File: config.mk
export PLATFORM = asap7
export DESIGN_NAME = bcd_scan_driver
export DESIGN_NICKNAME = d
export VERILOG_FILES = /design/src/rtl/bcd_scan_driver.sv
export SDC_FILE = /design/constraint.sdc
export NUM_CORES = 1
export LEC_CHECK = 0
export BUFFER_PORTS_ARGS = -buffer_cell BUFx4_ASAP7_75t_R
export CORE_MARGIN = 0.75
export CORE_UTILIZATION = 40
export CORNER = WC
export DETAILED_ROUTE_END_ITERATION = 12
export PLACE_DENSITY = 0.65
export SLEW_MARGIN = 20
export SYNTH_ARGS = -nofsm -noshare
export SYNTH_HDL_FRONTEND = slang
export SYNTH_SLANG_ARGS = --single-unit
File: constraint.sdc
# times in ps, capacitances in fF
create_clock -name clk -period 885 [get_ports clk]
set_clock_uncertainty 10 [all_clocks]
set_input_delay 221.25 -clock clk [delete_from_list [all_inputs] [get_ports clk]]
set_output_delay 221.25 -clock clk [all_outputs]
set_load 3 [all_outputs]
File: src/rtl/bcd_scan_driver.sv
// Sequential double-dabble binary-to-BCD converter feeding a multiplexed 7-segment digit scan.
// Optional build macro: LEADING_ZERO_BLANK_EN (suppress sel for leading zero digits).
module bcd_scan_driver #(
   parameter int NDIG     = 4,
   parameter int VAL_W    = 14,
   parameter int SCAN_DIV = 50000
) (
   input  logic             clk,
   input  logic             rst_n,
   input  logic [VAL_W-1:0] val,
   input  logic             load,
   output logic             busy,
   output logic             ovf,
   output logic [3:0]       num,
   output logic [NDIG-1:0]  sel
);

   localparam int SCR_W = 4*NDIG + 4;
   localparam int IDX_W = (NDIG > 1) ? $clog2(NDIG) : 1;
   localparam int DIV_W = $clog2(SCAN_DIV);
   localparam int CNT_W = $clog2(VAL_W + 1);

   typedef enum logic [1:0] {IDLE, SHIFT, COMMIT} state_t;

   state_t              state_reg, state_next;
   logic                do_load, do_shift, do_commit;
   logic [VAL_W-1:0]    shift_reg;
   logic [SCR_W-1:0]    scr_reg, scr_adj;
   logic [CNT_W-1:0]    cnt_reg;
   logic                lost_reg;
   logic [4*NDIG-1:0]   bcd_reg;
   logic                ovf_reg;
   logic [DIV_W-1:0]    div_reg;
   logic [IDX_W-1:0]    idx_reg, idx_d_reg;
   logic                run_reg;
   logic [3:0]          num_reg;
   logic                blank_reg, blank_next;
   logic [NDIG-1:0]     sel_reg;
   logic [3:0]          digit [NDIG];

   genvar gi;
   generate
      for (gi = 0; gi < NDIG + 1; gi++) begin : g_adj
         assign scr_adj[gi*4 +: 4] = (scr_reg[gi*4 +: 4] >= 4'd5) ?
                                     scr_reg[gi*4 +: 4] + 4'd3 : scr_reg[gi*4 +: 4];
      end
      for (gi = 0; gi < NDIG; gi++) begin : g_digit
         assign digit[gi] = bcd_reg[gi*4 +: 4];
      end
   endgenerate

   always_ff @(posedge clk) begin
      if (!rst_n) state_reg <= IDLE;
      else        state_reg <= state_next;
   end

   always_comb begin
      state_next = state_reg;
      case (state_reg)
         IDLE:    if (load) state_next = SHIFT;
         SHIFT:   if (cnt_reg == CNT_W'(VAL_W - 1)) state_next = COMMIT;
         COMMIT:  state_next = IDLE;
         default: state_next = IDLE;
      endcase
   end

   always_comb begin
      busy      = (state_reg != IDLE);
      do_load   = (state_reg == IDLE) && load;
      do_shift  = (state_reg == SHIFT);
      do_commit = (state_reg == COMMIT);
   end

   // lost_reg catches a carry pushed out of the guard nibble when VAL_W outgrows the scratch
   always_ff @(posedge clk) begin
      if (!rst_n) begin
         shift_reg <= '0;
         scr_reg   <= '0;
         cnt_reg   <= '0;
         lost_reg  <= 1'b0;
         bcd_reg   <= '0;
         ovf_reg   <= 1'b0;
      end else begin
         if (do_load) begin
            shift_reg <= val;
            scr_reg   <= '0;
            cnt_reg   <= '0;
            lost_reg  <= 1'b0;
         end
         if (do_shift) begin
            {scr_reg, shift_reg} <= {scr_adj[SCR_W-2:0], shift_reg, 1'b0};
            cnt_reg  <= cnt_reg + CNT_W'(1);
            lost_reg <= lost_reg | scr_adj[SCR_W-1];
         end
         if (do_commit) begin
            if (lost_reg || (scr_reg[SCR_W-1 -: 4] != 4'd0)) begin
               ovf_reg <= 1'b1;
               bcd_reg <= {NDIG{4'hE}};
            end else begin
               ovf_reg <= 1'b0;
               bcd_reg <= scr_reg[4*NDIG-1:0];
            end
         end
      end
   end

`ifdef LEADING_ZERO_BLANK_EN
   logic [NDIG-1:0] blank_mask;
   always_comb begin
      logic zero_run;
      zero_run   = 1'b1;
      blank_mask = '0;
      for (int i = NDIG - 1; i > 0; i--) begin
         zero_run      = zero_run && (digit[i] == 4'd0);
         blank_mask[i] = zero_run;
      end
   end
   assign blank_next = !ovf_reg && blank_mask[idx_reg];
`else
   assign blank_next = 1'b0;
`endif

   // sel follows num by one clock so it lines up with the decoder's registered output
   always_ff @(posedge clk) begin
      if (!rst_n) begin
         div_reg   <= '0;
         idx_reg   <= '0;
         idx_d_reg <= '0;
         run_reg   <= 1'b0;
         num_reg   <= '0;
         blank_reg <= 1'b0;
         sel_reg   <= '0;
      end else begin
         if (div_reg == DIV_W'(SCAN_DIV - 1)) begin
            div_reg <= '0;
            idx_reg <= (idx_reg == IDX_W'(NDIG - 1)) ? '0 : idx_reg + IDX_W'(1);
         end else begin
            div_reg <= div_reg + DIV_W'(1);
         end
         idx_d_reg <= idx_reg;
         run_reg   <= 1'b1;
         num_reg   <= digit[idx_reg];
         blank_reg <= blank_next;
         sel_reg   <= (run_reg && !blank_reg) ? (NDIG'(1) << idx_d_reg) : '0;
      end
   end

   assign ovf = ovf_reg;
   assign num = num_reg;
   assign sel = sel_reg;

endmodule
* Yosys cells after proc, flatten, opt, wreduce, memory -nomap -nowiden
Cells that the tools add are included.
** Word-level totals
- Input bits :: 17
- Logic and storage cells :: 72
- Output and inout bits :: 10
- Memories :: 0
- Latch bits :: 0
- Memory bits (read-only) :: 0
- Register bits after elaboration :: 87
- Memory bits (writable) :: 0
** Operators by class
- Add/subtract/negate cells :: 8
- Divide/modulo/power cells :: 0
- $mul :: 0
- Multiplexer cells :: 23
- Equality and inequality tests :: 7
- Magnitude comparators :: 6
- Bitwise operators :: 3
- Reductions and logical operators :: 10
- Shift-type cells :: 1
** Operator list (number)
- $mux 20 :: 2
- $mux 4 :: 9
- $mux 14 :: 2
- $add 4x2->4 const B :: 5
- $ge 4x3->1 const B :: 5
- $add 16x1->16 const B :: 1
- $eq 16x16->1 const B :: 1
- $mux 16 :: 1
- $bmux 4 s2 :: 1
- $mux 2 :: 3
- $add 4x1->4 const B :: 1
- $eq 2x2->1 const B :: 2
- $eq 4x4->1 const B :: 1
- $mux 1 :: 4
- $pmux 2 s2 :: 1
- $reduce_and 2->1 :: 2
- $reduce_bool 2->1 :: 2
- $reduce_bool 4->1 :: 1
- $reduce_or 2->1 :: 2
- $shl 1x2->4 const A :: 1
- $ge 3x3->1 const B :: 1
- $not 2->3 :: 1
- $add 2x1->2 const B :: 1
- $eq 2x1->1 const B :: 1
- other kinds (7) :: 7

* Depth between registers and ports, before layout
Gate-level depths: netlist of the first run.
- Word-level depth :: 4
- Gate-level depth with buffers :: 8
- Mapped depth without buffers :: 4

* Worst setup path before layout of the first run
No wires, ideal clock.
- Path kind :: register to output
- From :: register state_reg[1]
- To :: output busy
- Stages on the path, launching flop included :: 4
- Arrival time :: 208.1 ps
- Path slack :: 445.7 ps
- Required time :: 653.8 ps
- Path buffers :: 2
- Path through :: DFFHQNx1 BUFx2 BUFx2 NAND2x1
** On the way
- Cells in the longest elaborated chain, start to end :: 1
** Ends and longest elaborated chain
- start, declared :: line 25 : state_t state_reg, state_next;
- start signal, assigned :: line 54 : else state_reg <= state_next;
- $reduce_bool 2->1 :: line 68 : busy = (state_reg != IDLE);
- end, declared :: line 12 : output logic busy,
Every way passes these cells.

* Final worst setup path of the first run
- From :: register state_reg[0]
- To :: output busy
The elaborated chain is that of the path after synthesis.

==> metrics, run 1 <==
Inst Count DP 566; routed vias/inst 7.13; DRT antenna net count 0; DRT iter0 DRCs 64; mapped cell area 61.7 µm²; post-CTS resize count 0; DRC Markers 0; clock power share 0.328; clock tree buffer depth 2; Slew @ Worst Pin 218 ps; nets 504; Sequential Area 25.4 µm²; syn_area_per_cell 0.127 µm²; Top Usage Layer GRT M2; RSZ-0062 raised after global routing false; DRT Pass-1 Iters 3; Hold Fails Final Rpt 0; root buf cell BUFx4; Die X 13.9 µm; Synth area leader DFFHQNx1; Pwr Total 0.163 mW; Fillers 739; Die ar. 194 µm²; routed len/inst 1.87 µm; Site Rows 45; # Post-CTS Setup Buffers 0; fin util 0.437; clk sink count 87; Int Pwr 0.121 mW; vias in the first global route 3818; Area contributors post-synth DFFHQNx1 41%, OA21x2 5.1%, AND2x2 5.0%; Yosys cell types 31; Net Sw Frac 0.252; Worst Setup Start Kind register; Max Cap Violations 0; yosys warns 1; Leak 878 nW; final cycle utilization of the critical path 0.651; Max Transition Viols Final 0; first-pass GRT wire length 1.77 mm; sequential share of power 0.586; Seq/Total Area, Yosys 0.411; GRT Total Usage 0.0706; GR Util M4 0.0198; Gate power share 0.085; PortBufs 26; Synth Instances 487; HPWL Detailed 733 µm; core region area 150 µm²; final non-filler cell total 581; post-synth top area share 0.411; Placer Congestion 0.562; H-tree depth 3; M3 Track Usage GR 0.136; predominant post-synthesis flop cell DFFHQNx1; # diodes 0; cts hold-fix bufs 0; asr flop ratio synth 0; PwrDens 2480 mW/mm²; endpoint class of the critical path primary output; largest net degree at the start of global routing 54; TritonCTS Buffers 9; Post-Syn Nets 504; Initial Util 0.410; critical path type reg -> out; WP data arrival 345 ps; Hold Crit Class reg -> reg; Rel. slew slack 0.320; grt ovf 0; Final min period 576 ps; I/O Pins 27; Final setup violation count 0; crit-path max FO 18; Worst-Skew Late Latency 97 ps; highest clock rate 1.73 GHz; CTS tree done; Vias 4143; FF+latch count, synth 87; Largest register FFs 20; share of cells above drive strength 1 0.287; area delta synth->final 6.41%; GR Util M2 0.165; clock-pin slew on the worst setup and hold paths 41 ps; Setup TNS 0 ps; switching pwr 0.0410 mW; DIE HEIGHT 13.9 µm; DRT Wirelength 1.09 mm; multi-input combinational cell area 30.1 µm²; status complete, no violations; worst vdd ir 0.676 mV; Required @ worst endpoint 654 ps
## worst max-delay path, cell delays in order, from the launching register on
cell and delay, ps:
DFFHQNx1 167, NAND2x1 28, BUFx4 53
## metal layers
| metal | wire (µm) | share of wire |
|---|---|---|
| M6 | 0 | 0 |
| M3 | 530 | 0.49 |
| M7 | 0 | 0 |
| M4 | 73 | 0.067 |
| M5 | 27 | 0.025 |
| M2 | 456 | 0.42 |
## path summary, 6_finish.rpt
check,start,to,slack [ps],cells past startpoint
setup / recovery,state_reg[0],busy,309,2
hold / removal,shift_reg[13],scr_reg[0],78,1
setup reg to reg,state_reg[0],bcd_reg[12],311,5
hold reg to reg,shift_reg[13],scr_reg[0],78,1
## cell usage after synthesis, types with 2 or more instances
| library cell | number |
|---|---|
| AO222x2 | 3 |
| OR5x1 | 4 |
| AOI211x1 | 4 |
| INVx1 | 69 |
| NOR2x1 | 5 |
| OR2x2 | 3 |
| AO32x1 | 20 |
| AND4x1 | 16 |
| OAI22x1 | 5 |
| AO33x2 | 2 |
| BUFx4f | 3 |
| AO21x1 | 32 |
| NOR3x1 | 2 |
| OA21x2 | 31 |
| OR4x1 | 9 |
| OA31x2 | 2 |
| OAI21x1 | 12 |
| DFFHQNx1 | 87 |
| AOI21x1 | 11 |
| BUFx2 | 36 |
| XOR2x2 | 2 |
| OA211x2 | 12 |
| AND3x1 | 26 |
| NAND2x1 | 34 |
| OR3x1 | 10 |
| XNOR2x2 | 6 |
| AND2x2 | 35 |
| AND5x1 | 3 |
## cells in the final DEF (no fill, tap or decap), drive strengths merged, types with 12 or more instances in the layout
master,n
INV,73
AND4,16
OA211,12
OAI21,12
AND3,26
AO21,32
BUF,41
NAND2,34
AND2,35
OA21,31
DFFHQN,87
AO32,20
## through the flow
step / hold WS, ps / cell area, µm² / setup WS, ps
2_1_floorplan: 68.1 / 61.7 / 446
3_3_place_gp: 76.5 / 64.0 / 336
3_5_place_dp: 74.9 / 64.0 / 326
4_1_cts: 77.1 / 65.6 / 309
5_1_grt: 78.6 / 65.6 / 285
6_report: 77.8 / 65.6 / 309
## cell type report
cell class / instances / area share
tap: 90 / 0.0400
inverter: 69 / 0.0460
clock buffer: 11 / 0.0189
timing repair buffer: 30 / 0.0449
multi-input combinational: 290 / 0.458
clock inverter: 4 / 0.00533
sequential: 87 / 0.387
## power by group through the flow
stage / sequential (mW) / clock (mW) / combinational, mW
CTS: 0.0953 / 0.0537 / 0.0139
finish: 0.0953 / 0.0534 / 0.0139
detailed placement: 0.0992 / 0 / 0.0138
global route: 0.0954 / 0.0564 / 0.0145
global placement: 0.0992 / 0 / 0.0137
floorplan: 0.0983 / 0 / 0.0119
## cell families after synthesis
family,Yosys count,synth area share
DFF,87,0.411
and+or+nand+nor,148,0.223
buffers and inverters,110,0.101
xor gates and xnor gates,8,0.0208
AOI/OAI and AO/OA,134,0.244
Note: power is estimated with default switching activity, not from simulation.
==> inputs of run 2 (changes only) <==
- clock period: 885 -> 550 ps (I/O delays scaled with it)
==> run 2 against run 1 <==
Effect of this change: cell area is 1.0% higher; sequential power is 59% higher; final cell count is 0.86% higher; first-iteration DRC count is 66% higher; flip-flop and latch count stayed put; clock-buffer cell count is 3 higher; utilization is 0.45 points higher; wire length is 1.2% higher; combinational power is 67% higher; worst hold slack worse by 5.5 ps.
==> metrics, run 2 (synthesis gave the netlist of run 1 again) <==
Setup TNS 0 ps; DRT iter0 DRCs 106; CP cell instances BUFx2, NAND2x1, BUFx4; DRC Markers 0; Fillers 740; M4 routed WL 79 µm; Hold Crit Class reg -> reg; Worst Setup Start Kind register; Die X 13.9 µm; clock-pin slew on the worst setup and hold paths 40 ps; M3 Track Usage GR 0.137; reg2reg path depth 4; TritonCTS Buffers 9; Die ar. 194 µm²; # diodes 0; cts hold-fix bufs 0; GRT Total Usage 0.0710; Site Rows 45; Worst-Skew Late Latency 95 ps; status complete, no violations; highest clock rate 1.87 GHz; Slew @ Worst Pin 173 ps; Leak 893 nW; Initial Util 0.410; largest net degree at the start of global routing 38; CP bufs+invs 2; CTS tree done; WP data arrival 387 ps; Final setup violation count 0; core region area 150 µm²; clock tree buffer depth 2; clk sink count 87; Vias 4225; RSZ-0062 raised after global routing false; DRT Wirelength 1.10 mm; Hold Fails Final Rpt 0; critical path's largest stage delay 133 ps; DRT Pass-1 Iters 4; root buf cell BUFx4; vias in the first global route 3927; routed len/inst 1.88 µm; Required @ worst endpoint 403 ps; share of cells above drive strength 1 0.296; first-pass GRT wire length 1.80 mm; final cycle utilization of the critical path 0.973; crit-path max FO 18; H-tree depth 3; Placer Congestion 0.557; worst vdd ir 1.28 mV; HPWL Detailed 768 µm; Max Cap Violations 0; nets 509; # Post-CTS Setup Buffers 0; multi-input combinational cell area 30.1 µm²; Max Transition Viols Final 0; area delta synth->final 7.49%; Largest register FFs 20; CP top delay family flip-flops; commonest non-fill, non-tap cells in the layout 86 x DFFHQNx1, 69 x INVx1, 35 x AND2x2, 35 x BUFx4, 34 x NAND2x1; Hold Crit Depth 1; DRT antenna net count 0; fin util 0.441; endpoint class of the critical path primary output; I/O Pins 27; routed wl M3 526 µm; PwrDens 4080 mW/mm²; routed vias/inst 7.21; PortBufs 26; grt ovf 0; Top Usage Layer GRT M2; Rel. slew slack 0.460; critical path type reg -> out; Worst path slowest cell DFFHQNx2; GR Util M2 0.170; M2 Wirelength 469 µm; Sequential Area 25.4 µm²; GR Util M4 0.0192; commonest non-fill, non-tap cell in the layout DFFHQNx1; Pwr Total 0.271 mW; Final min period 535 ps; Crit path depth 3; DIE HEIGHT 13.9 µm
## run 2: cell count changes in the layout (fill, tap and decap cells not counted)
cell	delta
BUFx10	-1
BUFx2	+6
BUFx24	+1
BUFx4f	+1
BUFx5	+1
DFFHQNx1	-1
DFFHQNx2	+1
INVx3	-2
INVx5	-1
## run 2: through the flow
stage,worst slack [ps],std cells,instance area [µm²],hold WS [ps]
floorplan,118,487,61.7,68.1
global placement,117,571,64.4,72.5
detailed placement,112,571,64.4,71.0
CTS,2.13,586,66.3,72.6
global route,1.08,586,66.3,72.7
finish,15.0,586,66.3,72.3
## run 2: final timing paths
| path | slack (ps) | from | to |
|---|---|---|---|
| setup / recovery | 15 | state_reg[1] | busy |
| hold / removal | 72 | shift_reg[13] | scr_reg[0] |
| setup reg to reg | 104 | div_reg[0] | div_reg[12] |
| hold reg to reg | 72 | shift_reg[13] | scr_reg[0] |
## run 2: where the power goes
| part | switching (mW) | internal, mW |
|---|---|---|
| sequential | 0.00198 | 0.150 |
| clock | 0.0489 | 0.0461 |
| combinational | 0.0129 | 0.00966 |
| total | 0.0638 | 0.206 |
## run 2: per-layer routing
metal	part of all wire	vias up
M7	0	-
M6	0	0
M5	0.023	0
M4	0.072	32
M3	0.48	230
M2	0.43	2278
M1	-	1685
## run 2: worst register-to-register path, stage delays in order, from the launching register on
cell and delay (ps):
DFFHQNx1 121, OR4x1 84, OR5x1 87, OA31x2 65, OA211x2 72
## run 2: final cells by class
cell class                 count  area share
inverter                      69      0.0455
sequential                    87       0.383
clock buffer                  14      0.0262
tap                           90      0.0396
clock inverter                 1     0.00154
timing repair buffer          35      0.0506
multi-input combinational    290       0.454
## run 2: repair_timing
action	4_1_cts	5_1_grt
gates resized for setup	0	1
endpoints found under the setup margin	0	1
hold endpoints to repair	0	0
